[src/rtl/hazard_pkg.sv]
// Shared encodings for the ID-stage hazard/forwarding unit.
package hazard_pkg;

    localparam logic [1:0] FWD_RF  = 2'b00;
    localparam logic [1:0] FWD_EX  = 2'b01;
    localparam logic [1:0] FWD_MEM = 2'b10;
    localparam logic [1:0] FWD_WB  = 2'b11;

    localparam logic [1:0] HZ_NONE = 2'b00;
    localparam logic [1:0] HZ_LOAD = 2'b01;
    localparam logic [1:0] HZ_MD   = 2'b10;
    localparam logic [1:0] HZ_FWD  = 2'b11;

    typedef enum logic {
        MD_IDLE = 1'b0,
        MD_BUSY = 1'b1
    } md_state_t;

endpackage

[src/rtl/md_busy_tracker.sv]
// Tracks occupancy and destination of the single multi-cycle (mult/div) unit.
//   state   | meaning
//   MD_IDLE | unit free, accepts an issue
//   MD_BUSY | op in flight; cnt counts down to the writeback cycle (cnt==0)
module md_busy_tracker
    import hazard_pkg::*;
#(
    parameter int AW     = 5,
    parameter int MD_LAT = 4
) (
    input  logic          clk,
    input  logic          rst_n,
    input  logic          start,
    input  logic [AW-1:0] start_dest,
    output logic          busy,
    output logic [AW-1:0] dest
);

    localparam int CW = (MD_LAT > 1) ? $clog2(MD_LAT) : 1;

    md_state_t     state, state_nxt;
    logic [CW-1:0] cnt, cnt_nxt;
    logic [AW-1:0] dest_nxt;

    always_ff @(posedge clk) begin
        if (!rst_n) begin
            state <= MD_IDLE;
            cnt   <= '0;
            dest  <= '0;
        end else begin
            state <= state_nxt;
            cnt   <= cnt_nxt;
            dest  <= dest_nxt;
        end
    end

    always_comb begin
        state_nxt = state;
        cnt_nxt   = cnt;
        dest_nxt  = dest;
        case (state)
            MD_IDLE: begin
                if (start) begin
                    state_nxt = MD_BUSY;
                    cnt_nxt   = CW'(MD_LAT - 1);
                    dest_nxt  = start_dest;
                end
            end
            MD_BUSY: begin
                if (cnt == '0) state_nxt = MD_IDLE;
                else           cnt_nxt   = cnt - 1'b1;
            end
            default: state_nxt = MD_IDLE;
        endcase
    end

    assign busy = (state == MD_BUSY);

endmodule

[src/rtl/hazard_forwarding_scoreboard.sv]
// ID-stage forwarding select, load-use / multi-cycle stall control and stall counter.
module hazard_forwarding_scoreboard
    import hazard_pkg::*;
#(
    parameter int AW     = 5,
    parameter int NSRC   = 2,
    parameter int MD_LAT = 4,
    parameter int CNT_W  = 16
) (
    input  logic                 clk,
    input  logic                 rst_n,
    input  logic [NSRC*AW-1:0]   id_src,
    input  logic [NSRC-1:0]      id_src_used,
    input  logic [AW-1:0]        ex_destination,
    input  logic [AW-1:0]        mem_destination,
    input  logic [AW-1:0]        wb_destination,
    input  logic                 ex_rf_enable,
    input  logic                 mem_rf_enable,
    input  logic                 wb_rf_enable,
    input  logic                 ex_load_instruction,
    input  logic                 id_md_start,
    input  logic [AW-1:0]        id_md_dest,
    input  logic                 flush,
    output logic [NSRC*2-1:0]    fwd_sel,
    output logic                 load_enable,
    output logic                 pc_enable,
    output logic                 nop_signal,
    output logic [1:0]           hazard_type,
    output logic                 md_busy,
    output logic [CNT_W-1:0]     stall_count
);

    logic [NSRC*2-1:0] fwd_raw;
    logic [NSRC-1:0]   load_hit;
    logic [NSRC-1:0]   md_hit;
    logic              md_busy_int;
    logic [AW-1:0]     md_dest;
    logic              load_use, md_stall, stall;

    // A zero source never matches anything, which also covers md_dest==0.
    for (genvar i = 0; i < NSRC; i++) begin : g_src
        logic [AW-1:0] src;
        logic          active, ex_hit, mem_hit, wb_hit;

        assign src     = id_src[i*AW +: AW];
        assign active  = id_src_used[i] && (src != '0);
        assign ex_hit  = active && ex_rf_enable  && (src == ex_destination);
        assign mem_hit = active && mem_rf_enable && (src == mem_destination);
        assign wb_hit  = active && wb_rf_enable  && (src == wb_destination);

        assign fwd_raw[i*2 +: 2] = ex_hit  ? FWD_EX  :
                                   mem_hit ? FWD_MEM :
                                   wb_hit  ? FWD_WB  : FWD_RF;
        assign load_hit[i] = ex_hit && ex_load_instruction;
        assign md_hit[i]   = active && md_busy_int && (src == md_dest);
    end

    assign load_use = |load_hit;
    assign md_stall = md_busy_int && ((|md_hit) || id_md_start);
    assign stall    = !flush && (load_use || md_stall);

    md_busy_tracker #(
        .AW     (AW),
        .MD_LAT (MD_LAT)
    ) u_md_busy_tracker (
        .clk        (clk),
        .rst_n      (rst_n),
        .start      (id_md_start && !flush && !stall),
        .start_dest (id_md_dest),
        .busy       (md_busy_int),
        .dest       (md_dest)
    );

    always_comb begin
        fwd_sel     = fwd_raw;
        load_enable = 1'b1;
        pc_enable   = 1'b1;
        nop_signal  = 1'b0;
        hazard_type = HZ_NONE;
        md_busy     = md_busy_int;
        if (!rst_n) begin
            fwd_sel    = '0;
            nop_signal = 1'b1;
            md_busy    = 1'b0;
        end else if (flush) begin
            fwd_sel    = '0;
            nop_signal = 1'b1;
        end else if (load_use) begin
            load_enable = 1'b0;
            pc_enable   = 1'b0;
            nop_signal  = 1'b1;
            hazard_type = HZ_LOAD;
        end else if (md_stall) begin
            load_enable = 1'b0;
            pc_enable   = 1'b0;
            nop_signal  = 1'b1;
            hazard_type = HZ_MD;
        end else if (|fwd_raw) begin
            hazard_type = HZ_FWD;
        end
    end

    always_ff @(posedge clk) begin
        if (!rst_n)
            stall_count <= '0;
        else if (!pc_enable && (stall_count != '1))
            stall_count <= stall_count + 1'b1;
    end

endmodule
[config.mk]
export PLATFORM = ihp-sg13g2
export DESIGN_NAME = hazard_forwarding_scoreboard
export DESIGN_NICKNAME = d
export VERILOG_FILES = /design/src/rtl/hazard_pkg.sv /design/src/rtl/md_busy_tracker.sv /design/src/rtl/hazard_forwarding_scoreboard.sv
export SDC_FILE = /design/constraint.sdc
export NUM_CORES = 1
export LEC_CHECK = 0
export BUFFER_PORTS_ARGS = -buffer_cell sg13g2_buf_2
export CAP_MARGIN = 15
export CORE_UTILIZATION = 40
export DETAILED_ROUTE_END_ITERATION = 10
export PLACE_DENSITY = 0.75
export SLEW_MARGIN = 20
export SYNTH_ARGS = -nofsm -noshare
export SYNTH_HDL_FRONTEND = slang
export SYNTH_SLANG_ARGS = --single-unit
[constraint.sdc]
create_clock -name clk -period 3.5 [get_ports clk]
set_input_delay 0.7 -clock clk [delete_from_list [all_inputs] [get_ports clk]]
set_output_delay 0.7 -clock clk [all_outputs]
set_load 0.01 [all_outputs]
[ihp-sg13g2_excerpts/config.mk]
# Some lines of ihp-sg13g2/config.mk
# A value set with ?= is a default, which the design's own settings replace.
export DONT_USE_CELLS += \
sg13g2_lgcp_1 \
sg13g2_sighold \
sg13g2_slgcp_1 \
sg13g2_dfrbp_2
export CORE_MARGIN ?= 17.5
export PLACE_DENSITY ?= 0.65
export MIN_ROUTING_LAYER    ?= Metal2
export MAX_ROUTING_LAYER    ?= Metal5
[ihp-sg13g2_excerpts/tech.lef]
# Some lines of ihp-sg13g2/lef/sg13g2_tech.lef
LAYER Metal1
  TYPE ROUTING ;
  DIRECTION HORIZONTAL ;
  PITCH 0.42 ;
  WIDTH 0.16 ;
END Metal1
LAYER Metal2
  TYPE ROUTING ;
  DIRECTION VERTICAL ;
  PITCH 0.48 ;
  WIDTH 0.20 ;
END Metal2
LAYER Metal3
  TYPE ROUTING ;
  DIRECTION HORIZONTAL ;
  PITCH 0.42 ;
  WIDTH 0.20 ;
END Metal3
LAYER Metal4
  TYPE ROUTING ;
  DIRECTION VERTICAL ;
  PITCH 0.48 ;
  WIDTH 0.20 ;
END Metal4
LAYER Metal5
  TYPE ROUTING ;
  DIRECTION HORIZONTAL ;
  PITCH 0.42 ;
  WIDTH 0.20 ;
END Metal5
# Some lines of ihp-sg13g2/lef/sg13g2_stdcell.lef
SITE CoreSite
  CLASS CORE ;
  SIZE 0.48 BY 3.78 ;
END CoreSite
[ihp-sg13g2_excerpts/setRC.tcl]
# Some lines of ihp-sg13g2/setRC.tcl
# Resistance in kohm and capacitance in pF, per um of wire. Final timing uses extracted values instead.
set_layer_rc -layer Metal2 -resistance 2.53519E-03 -capacitance 1.69121E-04
set_layer_rc -layer Metal3 -resistance 1.54329E-03 -capacitance 1.82832E-04
set_layer_rc -layer Metal4 -resistance 6.31424E-04 -capacitance 1.66454E-04
set_layer_rc -layer Metal5 -resistance 6.84051E-04 -capacitance 8.57431E-05
set_wire_rc -signal -resistance 2.07259E-03 -capacitance 1.73072E-04
set_wire_rc -clock -resistance 2.48603E-03 -capacitance 1.44812E-04
[ihp-sg13g2_excerpts/cells.lib]
/* Parts of the Liberty data used for synthesis and timing (excerpt, values as in the source).
   Cells: for some kinds of gate, the type with the most instances after synthesis of the first run.
   It also covers part of the worst setup path after synthesis of the first run. Some of that path's
   arcs have their delay table, in full. Other cells, attributes and tables are omitted. */
/* ihp-sg13g2/lib/sg13g2_stdcell_typ_1p20V_25C.lib */
library (sg13g2_stdcell_typ_1p20V_25C) {
  delay_model : table_lookup;
  capacitive_load_unit (1,pf);
  leakage_power_unit : "1pW";
  time_unit : "1ns";
  voltage_unit : "1V";
  input_threshold_pct_fall : 50;
  input_threshold_pct_rise : 50;
  nom_temperature : 25;
  nom_voltage : 1.2;
  output_threshold_pct_fall : 50;
  output_threshold_pct_rise : 50;
  slew_lower_threshold_pct_fall : 20;
  slew_lower_threshold_pct_rise : 20;
  slew_upper_threshold_pct_fall : 80;
  slew_upper_threshold_pct_rise : 80;
  operating_conditions (sg13g2_stdcell_typ_1p20V_25C) {
    process : 1;
    temperature : 25;
    voltage : 1.2;
  }
  lu_table_template (TIMING_DELAY_7x7ds1) {
    variable_1 : input_net_transition;
    variable_2 : total_output_net_capacitance;
  }
  cell (sg13g2_buf_4) {
    area : 14.5152;
    pin (X) {
      direction : "output";
      function : "A";
      timing () {
        related_pin : "A";
        timing_sense : positive_unate;
        timing_type : combinational;
        cell_rise (TIMING_DELAY_7x7ds1) {
          index_1 ("0.0186, 0.0966, 0.174, 0.3294, 0.6408, 1.263, 2.5074");
          index_2 ("0.001, 0.0936, 0.156, 0.2592, 0.432, 0.72, 1.2");
          values ( \
            "0.0708627, 0.146472, 0.190494, 0.262318, 0.382614, 0.582578, 0.915767", \
            "0.112562, 0.189354, 0.233147, 0.305124, 0.425221, 0.625319, 0.958699", \
            "0.142069, 0.221334, 0.264958, 0.336668, 0.456993, 0.657009, 0.989728", \
            "0.186016, 0.270647, 0.313167, 0.384914, 0.504516, 0.704125, 1.03711", \
            "0.250398, 0.343617, 0.387176, 0.458528, 0.576566, 0.774763, 1.10751", \
            "0.343592, 0.452729, 0.497676, 0.567669, 0.685707, 0.882699, 1.21466", \
            "0.476174, 0.609273, 0.659483, 0.731131, 0.84833, 1.04444, 1.3752" \
          );
        }
      }
    }
    pin (A) {
      direction : "input";
      capacitance : 0.00370215;
      rise_capacitance : 0.0038592;
      fall_capacitance : 0.00354511;
    }
  }
  cell (sg13g2_dfrbpq_1) {
    area : 48.9888;
    cell_leakage_power : 510.516;
    pin (Q) {
      direction : "output";
      function : "IQ";
    }
    pin (CLK) {
      direction : "input";
      capacitance : 0.00276968;
      rise_capacitance : 0.00296935;
      fall_capacitance : 0.00253673;
    }
    pin (D) {
      direction : "input";
      capacitance : 0.00141962;
      rise_capacitance : 0.00140953;
      fall_capacitance : 0.00142972;
    }
    pin (RESET_B) {
      direction : "input";
      capacitance : 0.00508666;
      rise_capacitance : 0.00509659;
      fall_capacitance : 0.00507838;
    }
    ff (IQ,IQN) {
      clear : "RESET_B'";
      clocked_on : "CLK";
      next_state : "D";
    }
  }
  cell (sg13g2_nor2_1) {
    area : 7.2576;
    cell_leakage_power : 82.9235;
    pin (Y) {
      direction : "output";
      function : "!(A+B)";
    }
    pin (A) {
      direction : "input";
      capacitance : 0.00304068;
      rise_capacitance : 0.00301218;
      fall_capacitance : 0.00306918;
    }
    pin (B) {
      direction : "input";
      capacitance : 0.00291906;
      rise_capacitance : 0.00299277;
      fall_capacitance : 0.00284534;
    }
  }
  cell (sg13g2_nor2_2) {
    area : 10.8864;
    pin (Y) {
      direction : "output";
      function : "!(A+B)";
      timing () {
        related_pin : "B";
        timing_sense : negative_unate;
        timing_type : combinational;
        cell_rise (TIMING_DELAY_7x7ds1) {
          index_1 ("0.0186, 0.0966, 0.174, 0.3294, 0.6408, 1.263, 2.5074");
          index_2 ("0.001, 0.0234, 0.039, 0.0648, 0.108, 0.18, 0.3");
          values ( \
            "0.0310609, 0.0993172, 0.144975, 0.219761, 0.344584, 0.552478, 0.899323", \
            "0.0515849, 0.133242, 0.179925, 0.255235, 0.380412, 0.588677, 0.935714", \
            "0.062146, 0.161613, 0.212425, 0.289809, 0.415365, 0.623506, 0.970105", \
            "0.0767924, 0.204997, 0.266687, 0.354271, 0.486423, 0.696637, 1.04305", \
            "0.0960221, 0.26652, 0.346924, 0.456857, 0.612191, 0.839146, 1.19266", \
            "0.121341, 0.34647, 0.454533, 0.599503, 0.797765, 1.07213, 1.46405", \
            "0.153764, 0.45101, 0.594452, 0.790402, 1.05603, 1.41106, 1.90204" \
          );
        }
      }
    }
    pin (A) {
      direction : "input";
      capacitance : 0.00580332;
      rise_capacitance : 0.0057576;
      fall_capacitance : 0.00584904;
    }
    pin (B) {
      direction : "input";
      capacitance : 0.00560432;
      rise_capacitance : 0.00575112;
      fall_capacitance : 0.00545751;
    }
  }
  cell (sg13g2_xor2_1) {
    area : 14.5152;
    cell_leakage_power : 184.817;
    pin (X) {
      direction : "output";
      function : "(A^B)";
    }
    pin (A) {
      direction : "input";
      capacitance : 0.00574527;
      rise_capacitance : 0.00581365;
      fall_capacitance : 0.00567688;
    }
    pin (B) {
      direction : "input";
      capacitance : 0.00513561;
      rise_capacitance : 0.00521677;
      fall_capacitance : 0.00505445;
    }
  }
}
; ---- The excerpt's cells in the synthesized netlist of the first run
[synth_cell_usage]
columns = cell, n, area_um2
row1 = xor2_1, 31, 450.0
row2 = dfrbpq_1, 24, 1175.7
row3 = nor2_1, 22, 159.7
row4 = buf_4, 1, 14.5
row5 = nor2_2, 1, 10.9
row6 = types not in the excerpt (27), 183, 1993.6
row7 = total, 262, 3804.4

; ---- Slew, load and delay along the worst setup path after synthesis of the first run
; Ideal clock, no wire load.
[synth_path_start]
path_type = input to output
input_arrival_ns = 0.7000
[synth_arcs]
columns = cell, arc, edges, input_transition_ns, fanout, output_load_pF, cell_delay_ns, t_out_ns
row1 = or2_2, A->X, fall->fall, 0.0000, 1, 0.0029, 0.1166, 0.8166
row2 = a221oi_1, B1->Y, fall->rise, 0.0328, 2, 0.0061, 0.1462, 0.9627
row3 = a22oi_1, B1->Y, rise->fall, 0.1453, 5, 0.0198, 0.1712, 1.1339
row4 = nor2_2, B->Y, fall->rise, 0.1519, 5, 0.0156, 0.1206, 1.2545
row5 = buf_4, A->X, rise->rise, 0.1022, 10, 0.0309, 0.1395, 1.3941
row6 = or2_1, B->X, rise->rise, 0.0503, 2, 0.0062, 0.0813, 1.4754
row7 = nand2_1, B->Y, rise->fall, 0.0384, 2, 0.0122, 0.0896, 1.5650
row8 = buf_1, A->X, fall->fall, 0.1011, 1, 0.0100, 0.1094, 1.6744
[synth_capture]
arrival_time_ns = 1.6744
required_ns = 2.8000
path_slack_ns = 1.1256

==> results.cfg, run 1 <==
[detailed_routing]
avgViaCountPerCell = 5.98
wl_microns = 8840
wirelength_metal2_microns = 5090
drc_errors = 0
ant_nets = 0
drt_iter0_drc = 158
wl_metal4_microns = 405
drt_first_pass_iters = 4
routedWlPerCell_microns = 24.8
num_vias = 2136
dr.max_layer_used = Metal4
route.metal3.wl_microns = 3340

[critical_path]
worst_r2r_endpoint = stall_count[10]
cpMostUsedCell = buf_2
path_cells = buf_2, xor2_1, nor3_1, nand4_1, a21oi_2, a21o_1, a21oi_1, buf_2
reg2regPathDepth = 8
worstPathRequired_ns = 2.80
r2r_slack_ns = 1.86
arrival_ns = 1.89
crit_end = hazard_type[0]
path_delay_family = simple AND/OR/NAND/NOR gates
crit_cells = 8
crit_start = id_src[6]
cp_max_fo = 6
cp_slowest_stage_delay_ns = 0.33
critPathSlowestCell = nand4_1
critPathLaunchType = input port
crit_buf_inv = 2
criticalPathCategory = input port to output pin
reg2reg_from = stall_count[0]
end_kind = output pin

[clocking]
cts_tree = done
htreeDepth = 2
path_clk_slew_ns = 0.04
ctsResizeCount = 0
postCtsHoldBufs = 0
clock_latency_ns = 0.19
numCtsBuffers = 5
post-cts-setup-buffers = 0
cts_buffer_depth = 2
root_buffer = buf_4
clock_sink_count = 24

[power_and_ir_drop]
power_frac_seq_pct = 65.9
leakage_nw = 299
p_total_w = 0.000577
clockPowerShare_pct = 18.9
comb_power_share_pct = 15.1
internal-power_w = 0.000469
p_sw_share_pct = 18.7
peakVddDrop_mv = 1.55
p_per_area_mw_per_mm2 = 125
p_switching_w = 0.000108

[timing]
relSlewSlack_pct = 76.7
setup_ws_ns = 0.907
report.final.slew_viol_count = 0
rsz0062_at_grt = false
tns_ns = 0
period_share_pct = 74.1
period_needed_ns = 2.59
tightest_slew_ns = 0.585
final-setup-viol-count = 0
drv_fanout = 0
finalHoldViolCount = 0
max_freq_ghz = 0.386
skew_ns = 0.00172

[layout]
drive_above_1_share_pct = 22.7
num_antenna_cells = 0
fin_util_pct = 50.6
fill_cells = 554
layout_commonest_cell = buf_2
layout.nets = 399
area_growth_pct = 21.8
final_cell_mix = buf_2, xor2_1, dfrbpq_1, tiehi, nor2_1
stdcell_count = 357

[logic_synthesis]
synthXorXnorAreaFrac_pct = 14.1
synthSimpleGateAreaFrac_pct = 31.5
ys_types = 32
synthFlopType = dfrbpq_1
synthCells = 262
synth_area_sq_mm = 0.00380
synth_compound_area_share_pct = 10.6
synth-seq-cells = 24
synth_comb_area_leader = simple AND/OR/NAND/NOR gates
yosys_warnings = 1
syn_avg_cell_area_sq_um = 14.5
ys_seq_area_share_pct = 30.9
synth_mux_area_share_pct = 8.58

[global_routing]
grt_pass1_wl_microns = 13800
grt_antenna_before_repair = 0
grt_max_degree = 9
grt.total_usage_pct = 6.92
grt-ovfl-total = 0
grt_pass1_vias = 2074

[floorplanning]
core-area_sq_mm = 0.00916
rows = 25
die_h_microns = 133
fp.dieW_microns = 133
boundaryPins = 66
taps = 0
initial_core_util_pct = 41.5
dieArea_sq_mm = 0.0176

[place]
post-dp-hpwl_microns = 7390
dp_cells = 352
dp_slack_ns = 0.893
port_buffers = 65
place_congestion = 0.499

[status]
status = finished, final reports clean

[flow_run]
max_cap_viol_count = 0

[hold_path]
hold_class = flop to flop
==> per-stage QoR <==
stage / hold WS [ns] / area, sq um
6_report: 0.332 / 4640
2_1_floorplan: 0.293 / 3970
4_1_cts: 0.333 / 4640
5_1_grt: 0.363 / 4640
3_5_place_dp: 0.323 / 4560
3_3_place_gp: 0.317 / 4560
==> worst min-delay path by stage <==
stage                                         from                  endpoint  slack [ns]  cells after the start
final                     u_md_busy_tracker.cnt[0]  u_md_busy_tracker.cnt[0]        0.33                      1
after global routing      u_md_busy_tracker.cnt[0]  u_md_busy_tracker.cnt[0]        0.36                      1
after CTS                 u_md_busy_tracker.cnt[0]  u_md_busy_tracker.cnt[0]        0.33                      1
after detailed placement  u_md_busy_tracker.cnt[0]  u_md_busy_tracker.cnt[0]        0.32                      1
after global placement    u_md_busy_tracker.cnt[0]  u_md_busy_tracker.cnt[0]        0.32                      1
after floorplan           u_md_busy_tracker.cnt[0]  u_md_busy_tracker.cnt[0]        0.29                      1
==> cells in the mapped netlist, types with 2 or more instances <==
cell,instances,area [sq um]
a21o_1,2,25.4
a21oi_1,10,90.7
a221oi_1,5,72.6
a22oi_1,10,108
and2_1,18,163
and3_1,4,50.8
and4_1,10,145
buf_1,4,29.0
buf_2,3,27.2
dfrbpq_1,24,1180
inv_1,16,87.1
mux2_1,18,327
nand2_1,13,94.3
nand2b_1,5,45.4
nand3_1,4,36.3
nand4_1,6,65.3
nor2_1,22,160
nor3_1,11,99.8
nor4_1,12,131
nor4_2,4,87.1
o21ai_1,10,90.7
or2_1,5,45.4
or2_2,2,21.8
xnor2_1,6,87.1
xor2_1,31,450
==> routing by layer <==
| layer | track usage (%) | up-vias |
|---|---|---|
| Metal4 | 0 | 0 |
| Metal1 | - | 1118 |
| Metal2 | 19.5 | 941 |
| Metal3 | 9.53 | 77 |
| Metal5 | 0 | - |
==> kinds of logic (layout without fill, tap and decap cells) <==
family          Yosys count  after routing
flops                    24             24
buf+inv                  24             96
mux                      18             18
xor+xnor                 37             37
compound gates           38             38
other cells               1             24
simple gates            120            120
==> sequential cells by signal (all words and copies together), names as in the netlist <==
name,flops
u_md_busy_tracker.cnt,2
stall_count,16
u_md_busy_tracker.dest,5
u_md_busy_tracker.busy,1
==> layout make-up <==
class                   instances  area [sq um]  share of cell area (%)
multi-input cells             213          2460                    53.2
flip-flops and latches         24          1180                    25.4
inverters                      16          87.1                    1.88
repair buffers                 75           662                    14.3
clock buffers                   5          72.6                    1.57
tie cells                      24           174                    3.76
==> power groups by stage <==
| stage | registers [W] | logic (W) | clock network (W) |
|---|---|---|---|
| 2_1_floorplan | 0.000384 | 0.0000494 | 0 |
| 3_3_place_gp | 0.000385 | 0.0000838 | 0 |
| 3_5_place_dp | 0.000385 | 0.0000861 | 0 |
| 4_1_cts | 0.000380 | 0.0000865 | 0.000114 |
| 5_1_grt | 0.000380 | 0.0000965 | 0.000125 |
| 6_report | 0.000380 | 0.0000874 | 0.000109 |
No activity file was read; power rests on OpenSTA's default activity.
==> run 2: changes to the inputs <==
==> constraint.sdc (replaced) <==
create_clock -name clk -period 2.6 [get_ports clk]
set_input_delay 0.52 -clock clk [delete_from_list [all_inputs] [get_ports clk]]
set_output_delay 0.52 -clock clk [all_outputs]
set_load 0.01 [all_outputs]
==> run 2 against run 1 <==
- final cell count grew 0.28%
- die area is the same
- wire length is 3.6% lower
- flip-flop and latch count did not move
- count of clock-buffer cells in the layout unchanged
- first-iteration DRC count unchanged
- power increased by 35%
- sequential share of layout area about the same
- critical path type unchanged
- largest power group unchanged
- highest routed layer unchanged
==> results.cfg, run 2 (synthesized netlist as in run 1, its figures left out) <==
[clocking]
cts_buffer_depth = 2
path_clk_slew_ns = 0.05
root_buffer = buf_4
ctsResizeCount = 0
clock_latency_ns = 0.19
post-cts-setup-buffers = 0
cts_tree = done
numCtsBuffers = 5
clock_sink_count = 24
postCtsHoldBufs = 0
htreeDepth = 2

[critical_path]
end_kind = output pin
arrival_ns = 1.71
reg2regPathDepth = 8
r2r_slack_ns = 0.96
worst_r2r_endpoint = stall_count[9]
cp_max_fo = 8
worstPathRequired_ns = 2.08
critPathLaunchType = input port
reg2reg_from = stall_count[0]
criticalPathCategory = input port to output pin

[timing]
tns_ns = 0
skew_ns = 0.00291
whs_ns = 0.334
period_needed_ns = 2.23
final-setup-viol-count = 0
tightest_slew_ns = 0.474
rsz0062_at_grt = false
finalHoldViolCount = 0
relSlewSlack_pct = 81.1
setup_ws_ns = 0.369
period_share_pct = 85.8
drv_fanout = 0
report.final.slew_viol_count = 0
max_freq_ghz = 0.448

[floorplanning]
core-area_sq_mm = 0.00916
initial_core_util_pct = 41.5
boundaryPins = 66
dieArea_sq_mm = 0.0176
taps = 0
rows = 25
fp.dieW_microns = 133
die_h_microns = 133

[layout]
finalInstanceArea_sq_mm = 0.00464
drive_above_1_share_pct = 22.6
layout.nets = 400
area_growth_pct = 22.0
num_antenna_cells = 0
layout_commonest_cell = buf_2
regMostFlops = stall_count
final_cell_mix = buf_2, xor2_1, dfrbpq_1, tiehi, nor2_1
largestRegisters = stall_count (16), u_md_busy_tracker.dest (5), u_md_busy_tracker.cnt (2)
largest_register_ffs = 16
fill_cells = 550

[global_routing]
grt-ovfl-total = 0
grt_pass1_vias = 2156
grt_max_degree = 9
grt_antenna_before_repair = 0
grt.total_usage_pct = 6.75
grt_pass1_wl_microns = 13500

[flow_run]
max_cap_viol_count = 0

[detailed_routing]
drt_iter0_drc = 158
drt_first_pass_iters = 4
avgViaCountPerCell = 5.76
routedWlPerCell_microns = 23.8
ant_nets = 0
drc_errors = 0
num_vias = 2062
wl_microns = 8520

[hold_path]
holdPathStages = 1
min_from = u_md_busy_tracker.cnt[0]
hold_end = u_md_busy_tracker.cnt[0]
hold_class = flop to flop

[place]
dp_slack_ns = 0.398
postPlaceCellArea_sq_mm = 0.00457
port_buffers = 65
post-dp-hpwl_microns = 7130
place_congestion = 0.502

[power_and_ir_drop]
p_per_area_mw_per_mm2 = 167
p_total_w = 0.000777
peakVddDrop_mv = 1.82
leakage_nw = 300

[status]
status = finished, final reports clean
run 2: changes by cell type in the layout (fill, tap and decap cells not counted):
cell,change
buf_1,+1
run 2: area by class of cell:
class	count	area (sq um)	area share, %
clock buffer	5	72.6	1.56
inverter	16	87.1	1.88
multi-input combinational	213	2460	53.1
sequential	24	1180	25.3
tie	24	174	3.75
timing repair buffer	76	670	14.4
run 2: critical path, stage by stage:
cell and delay [ns]:
buf_2 0.11, nor4_2 0.21, a221oi_1 0.17, a22oi_1 0.26, nor2_2 0.15, nor2_1 0.10, and2_1 0.10, buf_2 0.09
run 2: worst max path at each step:
stage,startpoint,end,depth (start not counted)
6_report,id_src[2],hazard_type[1],8
5_1_grt,id_src[2],hazard_type[0],8
4_1_cts,id_src[1],load_enable,8
3_5_place_dp,id_src[1],load_enable,8
3_3_place_gp,id_src[6],pc_enable,8
2_1_floorplan,id_src[1],pc_enable,8
run 2: layer usage:
metal,part of all wire [%],routed length (microns),track usage (%)
Metal2,58,4970,18.4
Metal3,39,3320,9.73
Metal4,2.7,229,0
Metal5,0,0,0
run 2: stage by stage:
step           util, %  std cells
2_1_floorplan        -        285
3_3_place_gp      49.9        353
6_report          50.7        358
4_1_cts           50.7        358
5_1_grt           50.7        358
3_5_place_dp      49.9        353
run 2: report_power, final:
part	switching, W	internal (W)	total (W)
clock	0.0000761	0.0000709	0.000147
combinational	0.0000634	0.0000538	0.000117
sequential	0.00000540	0.000507	0.000512
==> run 3: changes to the inputs <==
--- a/config.mk
+++ b/config.mk
@@ -7,10 +7,11 @@
 export LEC_CHECK = 0
 export BUFFER_PORTS_ARGS = -buffer_cell sg13g2_buf_2
 export CAP_MARGIN = 15
+export CORE_ASPECT_RATIO = 0.6
 export CORE_UTILIZATION = 40
 export DETAILED_ROUTE_END_ITERATION = 10
-export PLACE_DENSITY = 0.75
 export SLEW_MARGIN = 20
 export SYNTH_ARGS = -nofsm -noshare
 export SYNTH_HDL_FRONTEND = slang
 export SYNTH_SLANG_ARGS = --single-unit
+export TNS_END_PERCENT = 10
==> run 3 against run 2 <==
- sequential share of layout area is essentially flat
- wire length grew 7.9%
- flip-flop and latch count is the same
- largest cell class unchanged
- clock skew grew 0.00098 ns
- critical endpoint is now hazard_type[0]
==> results.cfg, run 3 (synthesized netlist as in run 1, its figures left out) <==
[status]
status = finished, final reports clean

[power_and_ir_drop]
leakage_nw = 291
p_total_w = 0.000780
internal-power_w = 0.000632
power_frac_seq_pct = 65.6
peakVddDrop_mv = 2.27
p_sw_share_pct = 19.0
p_switching_w = 0.000149
p_per_area_mw_per_mm2 = 168
clockPowerShare_pct = 19.2
comb_power_share_pct = 15.2

[critical_path]
r2r_slack_ns = 0.89
crit_start = id_src[2]
critPathSlowestCell = nor4_2
cp_max_fo = 6
path_delay_family = compound AO/OA/AOI/OAI gates
end_kind = output pin
crit_buf_inv = 2
critPathLaunchType = input port
worstPathRequired_ns = 2.08
reg2reg_from = stall_count[9]
cp_slowest_stage_delay_ns = 0.25
arrival_ns = 1.78
criticalPathCategory = input port to output pin
path_cells = buf_2, nor4_2, a221oi_1, a21oi_1, a21oi_2, a21o_1, a21oi_1, buf_2

[global_routing]
grt_pass1_wl_microns = 14200
grt_max_degree = 9
grt_antenna_before_repair = 0
grt-ovfl-total = 0
grt_pass1_vias = 2253
grt.total_usage_pct = 6.98

[floorplanning]
taps = 0
rows = 19
boundaryPins = 66
initial_core_util_pct = 42.3
die_h_microns = 111
fp.dieW_microns = 161
core-area_sq_mm = 0.00900
dieArea_sq_mm = 0.0178

[clocking]
numCtsBuffers = 5
htreeDepth = 2
cts_buffer_depth = 2
root_buffer = buf_4
clock_latency_ns = 0.19
postCtsHoldBufs = 0
path_clk_slew_ns = 0.04
clock_sink_count = 24
cts_tree = done
ctsResizeCount = 0
post-cts-setup-buffers = 0

[timing]
finalHoldViolCount = 0
relSlewSlack_pct = 82.7
max_freq_ghz = 0.435
period_share_pct = 88.4
drv_fanout = 0
rsz0062_at_grt = false
tightest_slew_ns = 0.434
final-setup-viol-count = 0
skew_ns = 0.00389
report.final.slew_viol_count = 0
tns_ns = 0
period_needed_ns = 2.30

[detailed_routing]
drt_first_pass_iters = 4
ant_nets = 0
routedWlPerCell_microns = 25.6
num_vias = 2100
drt_iter0_drc = 132
avgViaCountPerCell = 5.85
drc_errors = 0
wl_microns = 9190

[layout]
fin_util_pct = 51.7
num_antenna_cells = 0
layout.nets = 401
drive_above_1_share_pct = 22.6
final_cell_mix = buf_2, xor2_1, dfrbpq_1, tiehi, nor2_1
largest_register_ffs = 16
layout_commonest_cell = buf_2
regMostFlops = stall_count
area_growth_pct = 22.2
largestRegisters = stall_count (16), u_md_busy_tracker.dest (5), u_md_busy_tracker.cnt (2)

[hold_path]
min_from = stall_count[15]
hold_class = flop to flop

[place]
port_buffers = 65
place_congestion = 0.497
post-dp-hpwl_microns = 7800

[flow_run]
max_cap_viol_count = 0
## run 3: power groups by stage
stage	logic, W	registers, W	clock network (W)
finish	0.000119	0.000512	0.000150
global route	0.000130	0.000512	0.000168
CTS	0.000117	0.000512	0.000155
detailed placement	0.000117	0.000519	0
global placement	0.000117	0.000519	0
floorplan	0.0000665	0.000517	0
## run 3: area by class of cell
class                      count  area [sq um]
timing repair buffer          77           677
multi-input combinational    213          2460
fill                         535          4350
inverter                      16          87.1
clock buffer                   5          72.6
sequential                    24          1180
tie                           24           174
## run 3: metrics by stage
step                worst slack, ns  cell area, sq um  hold slack (ns)  instances
detailed placement            0.302              4580            0.317        354
global route                  0.138              4650            0.346        359
CTS                           0.301              4650            0.333        359
floorplan                     0.586              3970            0.293        285
global placement              0.313              4580            0.319        354
finish                        0.301              4650            0.329        359
## run 3: layer usage
layer   global-route usage (%)  up-vias  routed length, microns
Metal4                       0        3                      90
Metal2                    15.5      946                    4440
Metal1                       -     1126                       -
Metal3                    12.7       25                    4630
Metal5                       0        -                      28
## run 3: tightest hold or removal path: cells and delay by family (launching register included)
kind            cells  cell delay, ns
flops               1            0.21
compound gates      1            0.05
buf+inv             1            0.04
## run 3: worst paths after layout
check	end	cells after the start
min reg2reg	stall_count[15]	2
max	hazard_type[0]	8
min	stall_count[15]	2
max reg2reg	stall_count[8]	8
